<file path="config.mk">
export PLATFORM = asap7
export DESIGN_NAME = mem_stage
export DESIGN_NICKNAME = d
export VERILOG_FILES = /design/src/rtl/mem_pkg.sv /design/src/rtl/mem_stage_load_extend.sv /design/src/rtl/mem_stage.sv
export SDC_FILE = /design/constraint.sdc
export NUM_CORES = 1
export LEC_CHECK = 0
export BUFFER_PORTS_ARGS = -buffer_cell BUFx2_ASAP7_75t_R
export CORE_MARGIN = 0.75
export CORE_UTILIZATION = 53
export CORNER = TC
export CTS_BUF_LIST = BUFx4_ASAP7_75t_R
export CTS_CLUSTER_SIZE = 28
export DETAILED_ROUTE_END_ITERATION = 12
export GPL_ROUTABILITY_DRIVEN = 1
export HOLD_SLACK_MARGIN = 2.0
export PLACE_DENSITY = 0.95
export SYNTH_ARGS = -nofsm -noshare
export SYNTH_HDL_FRONTEND = slang
export SYNTH_SLANG_ARGS = --single-unit
</file>
<file path="constraint.sdc">
# times in ps, capacitances in fF
create_clock -name clk -period 1010 [get_ports clk]
set_input_delay 202 -clock clk [delete_from_list [all_inputs] [get_ports clk]]
set_output_delay 202 -clock clk [all_outputs]
set_load 5 [all_outputs]
</file>
<file path="src/rtl/mem_pkg.sv">
// Shared encodings for the MEM stage: funct3 access codes, exception codes, FSM states.
package mem_pkg;

    localparam logic [2:0] F3_LB  = 3'b000;
    localparam logic [2:0] F3_LH  = 3'b001;
    localparam logic [2:0] F3_LW  = 3'b010;
    localparam logic [2:0] F3_LBU = 3'b100;
    localparam logic [2:0] F3_LHU = 3'b101;
    localparam logic [2:0] F3_SB  = 3'b000;
    localparam logic [2:0] F3_SH  = 3'b001;
    localparam logic [2:0] F3_SW  = 3'b010;

    typedef enum logic [1:0] {
        EXC_NONE     = 2'b00,
        EXC_MISALIGN = 2'b01,
        EXC_TIMEOUT  = 2'b10
    } exc_e;

    typedef enum logic {
        IDLE = 1'b0,
        BUSY = 1'b1
    } state_e;

endpackage

</file>
<file path="src/rtl/mem_stage_load_extend.sv">
// Picks the addressed byte/half out of a read word and sign- or zero-extends it.
module load_extend
    import mem_pkg::*;
(
    input  logic [31:0] rdata,
    input  logic [1:0]  addr,
    input  logic [2:0]  funct3,
    output logic [31:0] data
);

    logic [7:0]  byte_sel;
    logic [15:0] half_sel;

    always_comb begin
        data     = '0;
        byte_sel = rdata[7:0];
        case (addr)
            2'd1:    byte_sel = rdata[15:8];
            2'd2:    byte_sel = rdata[23:16];
            2'd3:    byte_sel = rdata[31:24];
            default: byte_sel = rdata[7:0];
        endcase
        half_sel = addr[1] ? rdata[31:16] : rdata[15:0];
        case (funct3)
            F3_LB:   data = {{24{byte_sel[7]}}, byte_sel};
            F3_LH:   data = {{16{half_sel[15]}}, half_sel};
            F3_LW:   data = rdata;
            F3_LBU:  data = {24'd0, byte_sel};
            F3_LHU:  data = {16'd0, half_sel};
            default: data = '0;
        endcase
    end

endmodule

</file>
<file path="src/rtl/mem_stage.sv">
// MEM stage: data-memory handshake, store lane steering, wait-state stall with timeout, MEM/WB register.
//   state | meaning
//   IDLE  | no access outstanding; zero-wait accesses complete here
//   BUSY  | access issued, waiting for dm_ready; counter tracks wait cycles
module mem_stage
    import mem_pkg::*;
#(
    parameter  int TIMEOUT_CYCLES = 16,
    localparam int CNT_W          = $clog2(TIMEOUT_CYCLES + 1)
) (
    input  logic        clk,
    input  logic        rst,
    input  logic [31:0] exe_pc_to_reg,
    input  logic [31:0] exe_alu_out,
    input  logic [31:0] exe_rs2_data,
    input  logic [4:0]  exe_rd_addr,
    input  logic        exe_rdsrc,
    input  logic        exe_memtoreg,
    input  logic        exe_memwrite,
    input  logic        exe_memread,
    input  logic        exe_regwrite,
    input  logic [2:0]  exe_funct3,
    output logic        dm_req,
    output logic [3:0]  dm_we,
    output logic [31:0] dm_addr,
    output logic [31:0] dm_wdata,
    input  logic [31:0] dm_rdata,
    input  logic        dm_ready,
    output logic        mem_stall,
    output logic [31:0] mem_fwd_data,
    output logic [31:0] wb_rd_data,
    output logic [31:0] wb_load_data,
    output logic [4:0]  wb_rd_addr,
    output logic        wb_regwrite,
    output logic        wb_memtoreg,
    output logic [1:0]  wb_exc
);

    state_e          state;
    logic [CNT_W-1:0] cnt;
    logic            access;
    logic            misalign;
    logic            abort;
    logic [3:0]      we_lanes;
    logic [31:0]     load_data;

    assign access   = exe_memread | exe_memwrite;
    assign misalign = ((exe_funct3[1:0] == 2'b01) & exe_alu_out[0]) |
                      ((exe_funct3[1:0] == 2'b10) & (exe_alu_out[1:0] != 2'b00));
    assign abort    = (state == BUSY) & ~dm_ready & (cnt == CNT_W'(TIMEOUT_CYCLES));

    // Reset gates the request combinationally so an in-flight access is dropped at once.
    assign dm_req       = ~rst & ((state == IDLE) ? (access & ~misalign) : ~abort);
    assign mem_stall    = dm_req & ~dm_ready & ~abort;
    assign dm_addr      = {exe_alu_out[31:2], 2'b00};
    assign dm_we        = (dm_req & exe_memwrite) ? we_lanes : 4'b0000;
    assign mem_fwd_data = exe_rdsrc ? exe_pc_to_reg : exe_alu_out;

    always_comb begin
        we_lanes = 4'b0000;
        dm_wdata = exe_rs2_data;
        case (exe_funct3[1:0])
            2'b00: begin
                dm_wdata = {4{exe_rs2_data[7:0]}};
                we_lanes = 4'b0001 << exe_alu_out[1:0];
            end
            2'b01: begin
                dm_wdata = {2{exe_rs2_data[15:0]}};
                we_lanes = exe_alu_out[1] ? 4'b1100 : 4'b0011;
            end
            2'b10:   we_lanes = 4'b1111;
            default: we_lanes = 4'b0000;
        endcase
    end

    load_extend u_load_extend (
        .rdata  (dm_rdata),
        .addr   (exe_alu_out[1:0]),
        .funct3 (exe_funct3),
        .data   (load_data)
    );

    always_ff @(posedge clk or posedge rst) begin
        if (rst) begin
            state <= IDLE;
            cnt   <= '0;
        end else begin
            case (state)
                IDLE: if (dm_req & ~dm_ready) begin
                    state <= BUSY;
                    cnt   <= CNT_W'(1);
                end
                BUSY: if (dm_ready | abort) begin
                    state <= IDLE;
                    cnt   <= '0;
                end else begin
                    cnt <= cnt + CNT_W'(1);
                end
                default: begin
                    state <= IDLE;
                    cnt   <= '0;
                end
            endcase
        end
    end

    always_ff @(posedge clk or posedge rst) begin
        if (rst) begin
            wb_rd_data   <= '0;
            wb_load_data <= '0;
            wb_rd_addr   <= '0;
            wb_regwrite  <= 1'b0;
            wb_memtoreg  <= 1'b0;
            wb_exc       <= EXC_NONE;
        end else if (mem_stall) begin
            wb_regwrite <= 1'b0;
            wb_exc      <= EXC_NONE;
        end else if (access & misalign) begin
            wb_regwrite <= 1'b0;
            wb_exc      <= EXC_MISALIGN;
        end else if (abort) begin
            wb_regwrite <= 1'b0;
            wb_exc      <= EXC_TIMEOUT;
        end else begin
            wb_rd_data   <= mem_fwd_data;
            wb_load_data <= load_data;
            wb_rd_addr   <= exe_rd_addr;
            wb_regwrite  <= exe_regwrite;
            wb_memtoreg  <= exe_memtoreg;
            wb_exc       <= EXC_NONE;
        end
    end

endmodule

</file>
==> flow_summary.json, run 1 <==
{
  "worstPathArrival_ps": 532,
  "clock-sinks": 79,
  "dieArea_um2": 189.8,
  "antennaDiodeCount": 0,
  "holdWs_ps": 56.71,
  "fin_crit_ps": 733.5,
  "wl_per_cell_um": 2.034,
  "power_density_nw_per_um2": 3058,
  "wl_m2_um": 671,
  "clk_pin_slew_ps": 26,
  "drt_iter0_markers": 141,
  "yosysWarnings": 1,
  "ctsResizeCount": 0,
  "syn_inst": 640,
  "postCtsSetupRepairBufs": 0,
  "yosysUniqueCellTypes": 34,
  "final_common_cell": "BUFx2",
  "slew_violations": 0,
  "core_um2": 148.9,
  "status": "complete, no violations",
  "yosysSeqAreaShare_pct": 37.48,
  "endpoint_kind": "output port",
  "start_util_pct": 53.65,
  "grt_pass1_wl_um": 3312,
  "postCtsHoldBufs": 0,
  "setup_tns_ps": 0,
  "tightestPinTransition_ps": 275.8,
  "synth.largest_area_cell": "DFFASRHQNx1",
  "cp_slowest_stage_delay_ps": 105,
  "syn2layout_area_growth_pct": 29.85,
  "drc_errors": 0,
  "rsz0062_at_grt": "no",
  "clock_latency_ps": 64,
  "dieHeight_um": 13.78,
  "leakage_nw": 72.91,
  "m3_length_um": 972,
  "critPathLaunchType": "input pin",
  "finalCritPeriodShare_pct": 72.63,
  "grt_max_degree": 78,
  "setup_violations": 0,
  "worstSetupPathType": "input pin to output port",
  "vias": 7393,
  "place_ws_ps": 282.7,
  "io_buffers": 316,
  "cts_root_buf": "BUFx4",
  "wl_um": 2144,
  "crit_path_cell_trace": "BUFx2 -> INVx1 -> OR3x1 -> AO31x2 -> AND5x1 -> OA21x2 -> BUFx2",
  "ys_ff_latch": 79,
  "path_max_fanout": 29,
  "grt_overflow_total": 0,
  "clockBufferDepth": 2,
  "hp-class": "flop to flop",
  "tritoncts": "built",
  "hold_viol_final": 0,
  "dr_wl_m4_um": 346,
  "synth_top_area_share_pct": 37.48,
  "slowest_stage": "INVx1",
  "synth_area_leaders": "DFFASRHQNx1 (37%), OA21x2 (8.9%), AND2x2 (8.4%)",
  "cts_made_buffers": 9,
  "dpl.hpwl_um": 1679,
  "dr.pass1.iters": 4,
  "io_pins": 319,
  "required_ps": 808,
  "fin_ws_ps": 276.5,
  "p_total_mw": 0.3172,
  "slew_headroom_pct": 13.80,
  "syn_avg_cell_area_um2": 0.1248,
  "clock-skew-final_ps": 4.779,
  "htreeDepth": 3,
  "place_congestion": 0.6146,
  "vdd_drop_max_uv": 1047,
  "drive_above_1_share_pct": 51.97,
  "syn-cell-area_um2": 79.90,
  "grtUsageTotal_pct": 13.42,
  "via_per_inst": 7.014,
  "grt_pass1_vias": 6843,
  "dp.cells": 1038,
  "layout_common_cells": "BUFx2 (316), INVx1 (88), DFFASRHQNx1 (79), TIEHIx1 (79), AND2x2 (77)",
  "dieWidth_um": 13.78,
  "fmax_ghz": 1.363,
  "ant_nets": 0,
  "nets": 1103,
  "num_rows": 45,
  "maxCapViolCount": 0,
  "cpMostUsedCell": "BUFx2",
  "stdcell_count": 1054
}
## state kept, by name, indices dropped and copies added (netlist names)
| register | count |
|---|---|
| wb_rd_data | 32 |
| wb_exc | 2 |
| wb_memtoreg | 1 |
| wb_load_data | 32 |
| wb_rd_addr | 5 |
| cnt | 5 |
| wb_regwrite | 1 |
| state | 1 |
## critical path, delay by kind of cell
kind / cells / cell delay [ps]
AO/OA/AOI/OAI: 2 / 52
buffers and inverters: 3 / 175
AND/OR/NAND/NOR: 2 / 94
## area by class of cell
| class | count | area [µm²] |
|---|---|---|
| clock buffers | 9 | 0.9185 |
| flip-flops and latches | 79 | 29.95 |
| repair buffers | 319 | 23.30 |
| multi-input cells | 380 | 38.74 |
| tie cells | 81 | 3.543 |
| fillers | 784 | 45.18 |
| well taps | 90 | 2.624 |
| inverters | 89 | 3.907 |
| clock inverters | 7 | 0.7727 |
## worst paths after layout
path / slack [ps] / start / end / cells after the start
max: 276 / exe_funct3[1] / dm_we[1] / 7
min: 57 / wb_load_data[26] / wb_load_data[26] / 1
max reg2reg: 513 / cnt[0] / wb_load_data[9] / 6
min reg2reg: 57 / wb_load_data[26] / wb_load_data[26] / 1
max in group asynchronous: 726 / rst / wb_load_data[24] / 3
min in group asynchronous: 139 / rst / wb_exc[1] / 2
## cell usage after synthesis (all sizes together)
library cell,instances
XNOR2,1
OA211,6
NOR2,6
OR2,6
AO31,1
OA31,1
AND3,9
AND4,1
TIELO,1
XOR2,1
OA21,70
AND2,77
DFFASRHQN,79
INV,89
OR4,15
NAND2,5
BUF,90
OR3,42
OR5,3
AOI211,17
OAI22,1
TIEHI,1
OAI21,3
AO32,16
AOI22,17
AND5,1
AO21,73
AOI21,8
## layer usage
| layer | up-vias | track usage (%) | share of wire (%) |
|---|---|---|---|
| M5 | 2 | 5.640 | 7.2 |
| M4 | 214 | 6.489 | 16 |
| M6 | 0 | 0 | 0 |
| M3 | 803 | 25.28 | 45 |
| M2 | 3692 | 28.82 | 31 |
| M1 | 2682 | - | - |
| M7 | - | 0 | 0 |
## cell families (layout without fill, tap and decap cells)
| group | count (synthesis) | in the layout | share of synthesized area [%] |
|---|---|---|---|
| compound gates | 213 | 213 | 29.32 |
| other cells | 2 | 81 | 0.1095 |
| flops | 79 | 79 | 37.48 |
| buf+inv | 179 | 424 | 13.92 |
| xor+xnor | 2 | 2 | 0.4015 |
| simple gates | 165 | 165 | 18.76 |
## where the power goes
part	internal (mW)	total, mW	leakage (nW)	switching, mW
registers	0.0979	0.106	13.9	0.00825
clock network	0.0192	0.0539	1.70	0.0347
logic	0.0627	0.157	57.3	0.0945
## metrics by stage
stage,util [%],area [µm²]
2_1_floorplan,-,83.35
3_3_place_gp,68.53,102.1
3_5_place_dp,68.53,102.1
4_1_cts,69.66,103.8
5_1_grt,69.66,103.8
6_report,69.66,103.8
Power figures use the tool's default switching activity.
==> run 2, diff against run 1 <==
--- a/config.mk
+++ b/config.mk
@@ -7,14 +7,14 @@
 export LEC_CHECK = 0
 export BUFFER_PORTS_ARGS = -buffer_cell BUFx2_ASAP7_75t_R
 export CORE_MARGIN = 0.75
-export CORE_UTILIZATION = 53
+export CORE_UTILIZATION = 44
 export CORNER = TC
 export CTS_BUF_LIST = BUFx4_ASAP7_75t_R
 export CTS_CLUSTER_SIZE = 28
 export DETAILED_ROUTE_END_ITERATION = 12
 export GPL_ROUTABILITY_DRIVEN = 1
 export HOLD_SLACK_MARGIN = 2.0
-export PLACE_DENSITY = 0.95
+export PLACE_DENSITY = 0.87
 export SYNTH_ARGS = -nofsm -noshare
 export SYNTH_HDL_FRONTEND = slang
 export SYNTH_SLANG_ARGS = --single-unit
==> constraint.sdc (replaced) <==
# times in ps, capacitances in fF
create_clock -name clk -period 630 [get_ports clk]
set_input_delay 126 -clock clk [delete_from_list [all_inputs] [get_ports clk]]
set_output_delay 126 -clock clk [all_outputs]
set_load 5 [all_outputs]
==> run 2 against run 1 <==
Effect of this change: core utilization decreased by 11 points; clock skew decreased by 0.72 ps; combinational power increased by 61%; hold slack about the same; sequential share of layout area decreased by 0.25 points; global-route usage decreased by 1.6 points; wire length increased by 4.5%; flip-flop and latch count unchanged; via count decreased by 0.14%; critical endpoint unchanged; largest power group unchanged.
==> flow_summary.json, run 2 (synthesis results as in run 1) <==
{
  "status": "complete, no violations",
  "maxCapViolCount": 0,
  "r2r_cells": 6,
  "dpl.hpwl_um": 1757,
  "drive_above_1_share_pct": 52.17,
  "path_max_fanout": 16,
  "dieArea_um2": 224.3,
  "tightestPinTransition_ps": 311.5,
  "hold_viol_final": 0,
  "place_congestion": 0.5991,
  "drc_errors": 0,
  "vdd_drop_max_uv": 1422,
  "slew_headroom_pct": 2.660,
  "fill_cells": 952,
  "rsz0062_at_grt": "no",
  "io_buffers": 316,
  "critical_path_buf_inv_count": 3,
  "clock-skew-final_ps": 4.054,
  "grt_overflow_total": 0,
  "place_ws_ps": 122.8,
  "design_area_um2": 104.7,
  "clk_pin_slew_ps": 27,
  "power_density_nw_per_um2": 4918,
  "grt_max_degree": 75,
  "hp-class": "flop to flop",
  "fin_ws_ps": 116.9,
  "cpMostUsedCell": "BUFx2",
  "worstPathArrival_ps": 387,
  "dp.cells": 1050,
  "min_delay_path_depth": 1,
  "critPathLaunchType": "input pin",
  "dieWidth_um": 14.98,
  "r2r_slack_ps": 207,
  "start_util_pct": 44.91,
  "grt_pass1_wl_um": 3417,
  "ctsResizeCount": 0,
  "postCtsHoldBufs": 0,
  "via_per_inst": 6.926,
  "setup_tns_ps": 0,
  "fmax_ghz": 1.949,
  "grtUsageTotal_pct": 11.78,
  "setup_violations": 0,
  "slew_violations": 0,
  "ant_nets": 0,
  "wl_per_cell_um": 2.102,
  "m3_length_um": 1008,
  "endpoint_kind": "output port",
  "hold_path_startpoint": "wb_load_data[17]",
  "fin_crit_ps": 513.1,
  "crit_path_cell_trace": "BUFx2 -> INVx1 -> OR3x1 -> AO31x2 -> AND5x1 -> OA21x2 -> BUFx2",
  "clockBufferDepth": 2,
  "clock-sinks": 79,
  "dr.pass1.iters": 4,
  "stdcell_count": 1066,
  "antennaDiodeCount": 0,
  "layout_common_cells": "BUFx2 (316), INVx1 (88), DFFASRHQNx1 (79), TIEHIx1 (79), AND2x2 (77)",
  "postCtsSetupRepairBufs": 0,
  "r2r-start": "cnt[0]",
  "dieHeight_um": 14.98,
  "final_common_cell": "BUFx2",
  "wl_um": 2241,
  "wl_m2_um": 712,
  "vias": 7383,
  "clock_latency_ps": 65,
  "cp_slowest_stage_delay_ps": 62,
  "cts_root_buf": "BUFx4",
  "required_ps": 504,
  "dr_wl_m4_um": 322,
  "core_um2": 177.9,
  "whs_endpoint": "wb_load_data[17]",
  "finalCritPeriodShare_pct": 81.45,
  "io_pins": 319,
  "final_util_pct": 58.83,
  "num_rows": 49,
  "r2r_end": "wb_rd_data[5]",
  "crit_family": "buffers and inverters",
  "top_regs": "wb_load_data (32), wb_rd_data (32)",
  "place_area_um2": 102.6,
  "nets": 1107,
  "leakage_nw": 73.56,
  "tritoncts": "built",
  "cts_made_buffers": 9,
  "syn2layout_area_growth_pct": 30.99,
  "grt_pass1_vias": 7013,
  "htreeDepth": 3,
  "slowest_stage": "INVx1",
  "drt_iter0_markers": 151,
  "worstSetupPathType": "input pin to output port"
}
## run 2: changes by cell type in the layout (fill, tap and decap cells not counted), sizes merged
cell / before / now
INV: 95 / 94
CKINVDC: 1 / 2
BUF: 328 / 332
## run 2: final cells by class
class / instances / area [µm²] / area share (%)
Multi-Input combinational cell: 380 / 38.74 / 37.02
Sequential cell: 79 / 29.95 / 28.62
Timing Repair Buffer: 323 / 23.65 / 22.60
Inverter: 89 / 3.907 / 3.734
Tie cell: 81 / 3.543 / 3.385
Tap cell: 98 / 2.858 / 2.731
Clock inverter: 7 / 1.094 / 1.045
Clock buffer: 9 / 0.9185 / 0.8777
## run 2: worst reg2reg max path, delay by kind of cell, from the launching register on
| kind | cells | stage delay (ps) |
|---|---|---|
| buffers and inverters | 2 | 106 |
| AND/OR/NAND/NOR | 2 | 131 |
| flip-flops | 1 | 84 |
| AO/OA/AOI/OAI | 2 | 84 |
## run 2: worst max path at each step
stage                              start  endpoint  cells after the start
after floorplan                      rst  dm_we[2]                      3
after global placement    exe_alu_out[1]  dm_we[0]                      7
after detailed placement  exe_alu_out[1]  dm_we[0]                      7
after CTS                 exe_alu_out[1]  dm_we[0]                      7
after global routing      exe_alu_out[1]  dm_we[0]                      7
final                     exe_alu_out[1]  dm_we[1]                      7
## run 2: layer usage
metal / track usage, % / up-vias / share of wire [%]
M4: 5.403 / 251 / 14
M5: 6.679 / 0 / 8.8
M2: 24.22 / 3763 / 32
M1: - / 2690 / -
M6: 0 / 0 / 0
M7: 0 / - / 0
M3: 22.08 / 679 / 45
## run 2: per-stage QoR
stage                     total power, mW  hold WS (ps)
after CTS                          0.5161         56.77
after detailed placement           0.4258         57.75
after floorplan                    0.3600         55.16
final                              0.5147         56.73
after global placement             0.4233         57.12
after global routing               0.5315         57.79
## run 2: report_power, final
part | leakage (nW) | internal, mW | switching [mW]
combinational | 57.8 | 0.101 | 0.151
sequential | 13.9 | 0.157 | 0.0135
clock | 1.88 | 0.0323 | 0.0600
total | 73.6 | 0.290 | 0.225
==> run 3, diff against run 2 <==
==> constraint.sdc (replaced) <==
# times in ps, capacitances in fF
create_clock -name clk -period 440 [get_ports clk]
set_input_delay 88 -clock clk [delete_from_list [all_inputs] [get_ports clk]]
set_output_delay 88 -clock clk [all_outputs]
set_load 5 [all_outputs]
==> run 3 against run 2 <==
Effect of this change: clock-buffer cell count is the same; flip-flop and latch count is the same; core utilization grew 0.50 points; sequential power grew 43%; first-iteration DRC count grew 36%; critical endpoint is now dm_we[3]; die area is the same; worst setup slack lost 110 ps; power grew 43%; clock power grew 37%.
==> flow_summary.json, run 3 (synthesis results as in run 1) <==
{
  "antennaDiodeCount": 0,
  "endpoint_kind": "output port",
  "grt_pass1_vias": 6917,
  "top_regs": "wb_load_data (32), wb_rd_data (32)",
  "clock-skew-final_ps": 3.288,
  "vdd_drop_max_uv": 1779,
  "slew_headroom_pct": 26.00,
  "final_common_cell": "BUFx2",
  "crit_cells": 6,
  "r2r_slack_ps": 93,
  "dieWidth_um": 14.98,
  "worstPathArrival_ps": 340,
  "grt_pass1_wl_um": 3373,
  "cts_root_buf": "BUFx4",
  "hold_viol_final": 0,
  "required_ps": 352,
  "cts_made_buffers": 9,
  "htreeDepth": 3,
  "syn2layout_area_growth_pct": 32.10,
  "status": "complete, no violations",
  "dieArea_um2": 224.3,
  "seqCellArea_um2": 29.95,
  "wl_um": 2250,
  "clock_latency_ps": 64,
  "io_pins": 319,
  "fill_cells": 944,
  "dieHeight_um": 14.98,
  "nets": 1118,
  "crit_path_cell_trace": "INVx1 -> OR5x1 -> OR2x2 -> AND5x1 -> OA21x2 -> BUFx2",
  "setup_violations": 0,
  "dp.cells": 1058,
  "slowest_stage": "DFFASRHQNx1",
  "core_um2": 177.9,
  "stdcell_count": 1077,
  "start_util_pct": 44.91,
  "num_rows": 49,
  "leakage_nw": 75.13,
  "drive_above_1_share_pct": 52.71,
  "cp_slowest_stage_delay_ps": 75,
  "drt_iter0_markers": 206,
  "vias": 7412,
  "maxCapViolCount": 0,
  "ant_nets": 0,
  "dpl.hpwl_um": 1812,
  "place_congestion": 0.5979,
  "fmax_ghz": 2.336,
  "dr.pass1.iters": 4,
  "tightestPinTransition_ps": 236.8,
  "slew_violations": 0,
  "clockBufferDepth": 2,
  "drc_errors": 0,
  "wl_per_cell_um": 2.089,
  "min_delay_path_depth": 2,
  "r2r_cells": 6,
  "tritoncts": "built",
  "hp-class": "input pin to flop",
  "rsz0062_at_grt": "no",
  "layout_common_cells": "BUFx2 (316), INVx1 (88), DFFASRHQNx1 (79), TIEHIx1 (79), AND2x2 (77)",
  "critPathLaunchType": "flop",
  "fin_crit_ps": 428.2,
  "holdWs_ps": 39.34,
  "io_buffers": 316,
  "path_max_fanout": 5,
  "r2r_end": "wb_load_data[30]",
  "grt_max_degree": 80,
  "crit_family": "simple AND/OR/NAND/NOR gates",
  "whs_endpoint": "wb_regwrite",
  "clock-sinks": 79,
  "clk_pin_slew_ps": 27,
  "hold_path_startpoint": "exe_regwrite",
  "grtUsageTotal_pct": 11.71,
  "critical_path_buf_inv_count": 2,
  "postCtsHoldBufs": 0,
  "via_per_inst": 6.882,
  "worstSetupPathType": "flop to output port",
  "setup_tns_ps": 0,
  "grt_overflow_total": 0,
  "finalCritPeriodShare_pct": 97.31,
  "ctsResizeCount": 0,
  "r2r-start": "cnt[1]",
  "power_density_nw_per_um2": 6991,
  "multi_input_area_um2": 38.74
}
[run 3: cell count changes in the layout (fill, tap and decap cells not counted), sizes merged]
cell and change:
BUF +11, INV +1, CKINVDC -1
[run 3: worst max-delay path by stage]
stage | from | to | slack [ps]
2_1_floorplan | rst | dm_we[2] | 15
3_3_place_gp | exe_alu_out[1] | dm_we[3] | 60
3_5_place_dp | exe_funct3[0] | wb_rd_data[6] | 56
4_1_cts | cnt[0] | dm_we[1] | 9
5_1_grt | cnt[1] | dm_we[1] | 4
6_report | cnt[1] | dm_we[3] | 12
[run 3: per-layer routing]
| metal | routed length (µm) | vias up | global-route usage [%] |
|---|---|---|---|
| M7 | 0 | - | 0 |
| M6 | 0 | 0 | 0 |
| M5 | 199 | 0 | 6.606 |
| M4 | 327 | 248 | 4.859 |
| M3 | 1025 | 734 | 22.14 |
| M2 | 697 | 3718 | 24.34 |
| M1 | - | 2712 | - |
[run 3: repair_timing]
item	4_1_cts	5_1_grt
setup buffers	0	3
setup endpoints to repair	0	3
endpoints found under the hold margin	0	0
[run 3: power by group]
part | switching [mW] | leakage [nW] | total [mW] | internal, mW
sequential | 0.0188 | 13.9 | 0.243 | 0.225
clock | 0.0820 | 1.73 | 0.126 | 0.0443
combinational | 0.219 | 59.5 | 0.368 | 0.149
total | 0.320 | 75.1 | 0.738 | 0.418
[run 3: area by class of cell]
class | count | area share, %
clock buffers | 9 | 0.8703
clock inverters | 7 | 0.7460
inverters | 89 | 3.702
multi-input cells | 380 | 36.70
flip-flops and latches | 79 | 28.37
well taps | 98 | 2.708
tie cells | 81 | 3.357
repair buffers | 334 | 23.54
[run 3: metrics by stage]
step	power [mW]	worst slack, ps	utilization, %	area, µm²
floorplan	0.5154	15.27	-	83.37
finish	0.7379	11.83	59.33	105.5
global route	0.7609	3.655	59.33	105.5
global placement	0.6091	60.02	58.22	103.6
detailed placement	0.6124	56.28	58.22	103.6
CTS	0.7346	8.818	59.18	105.3
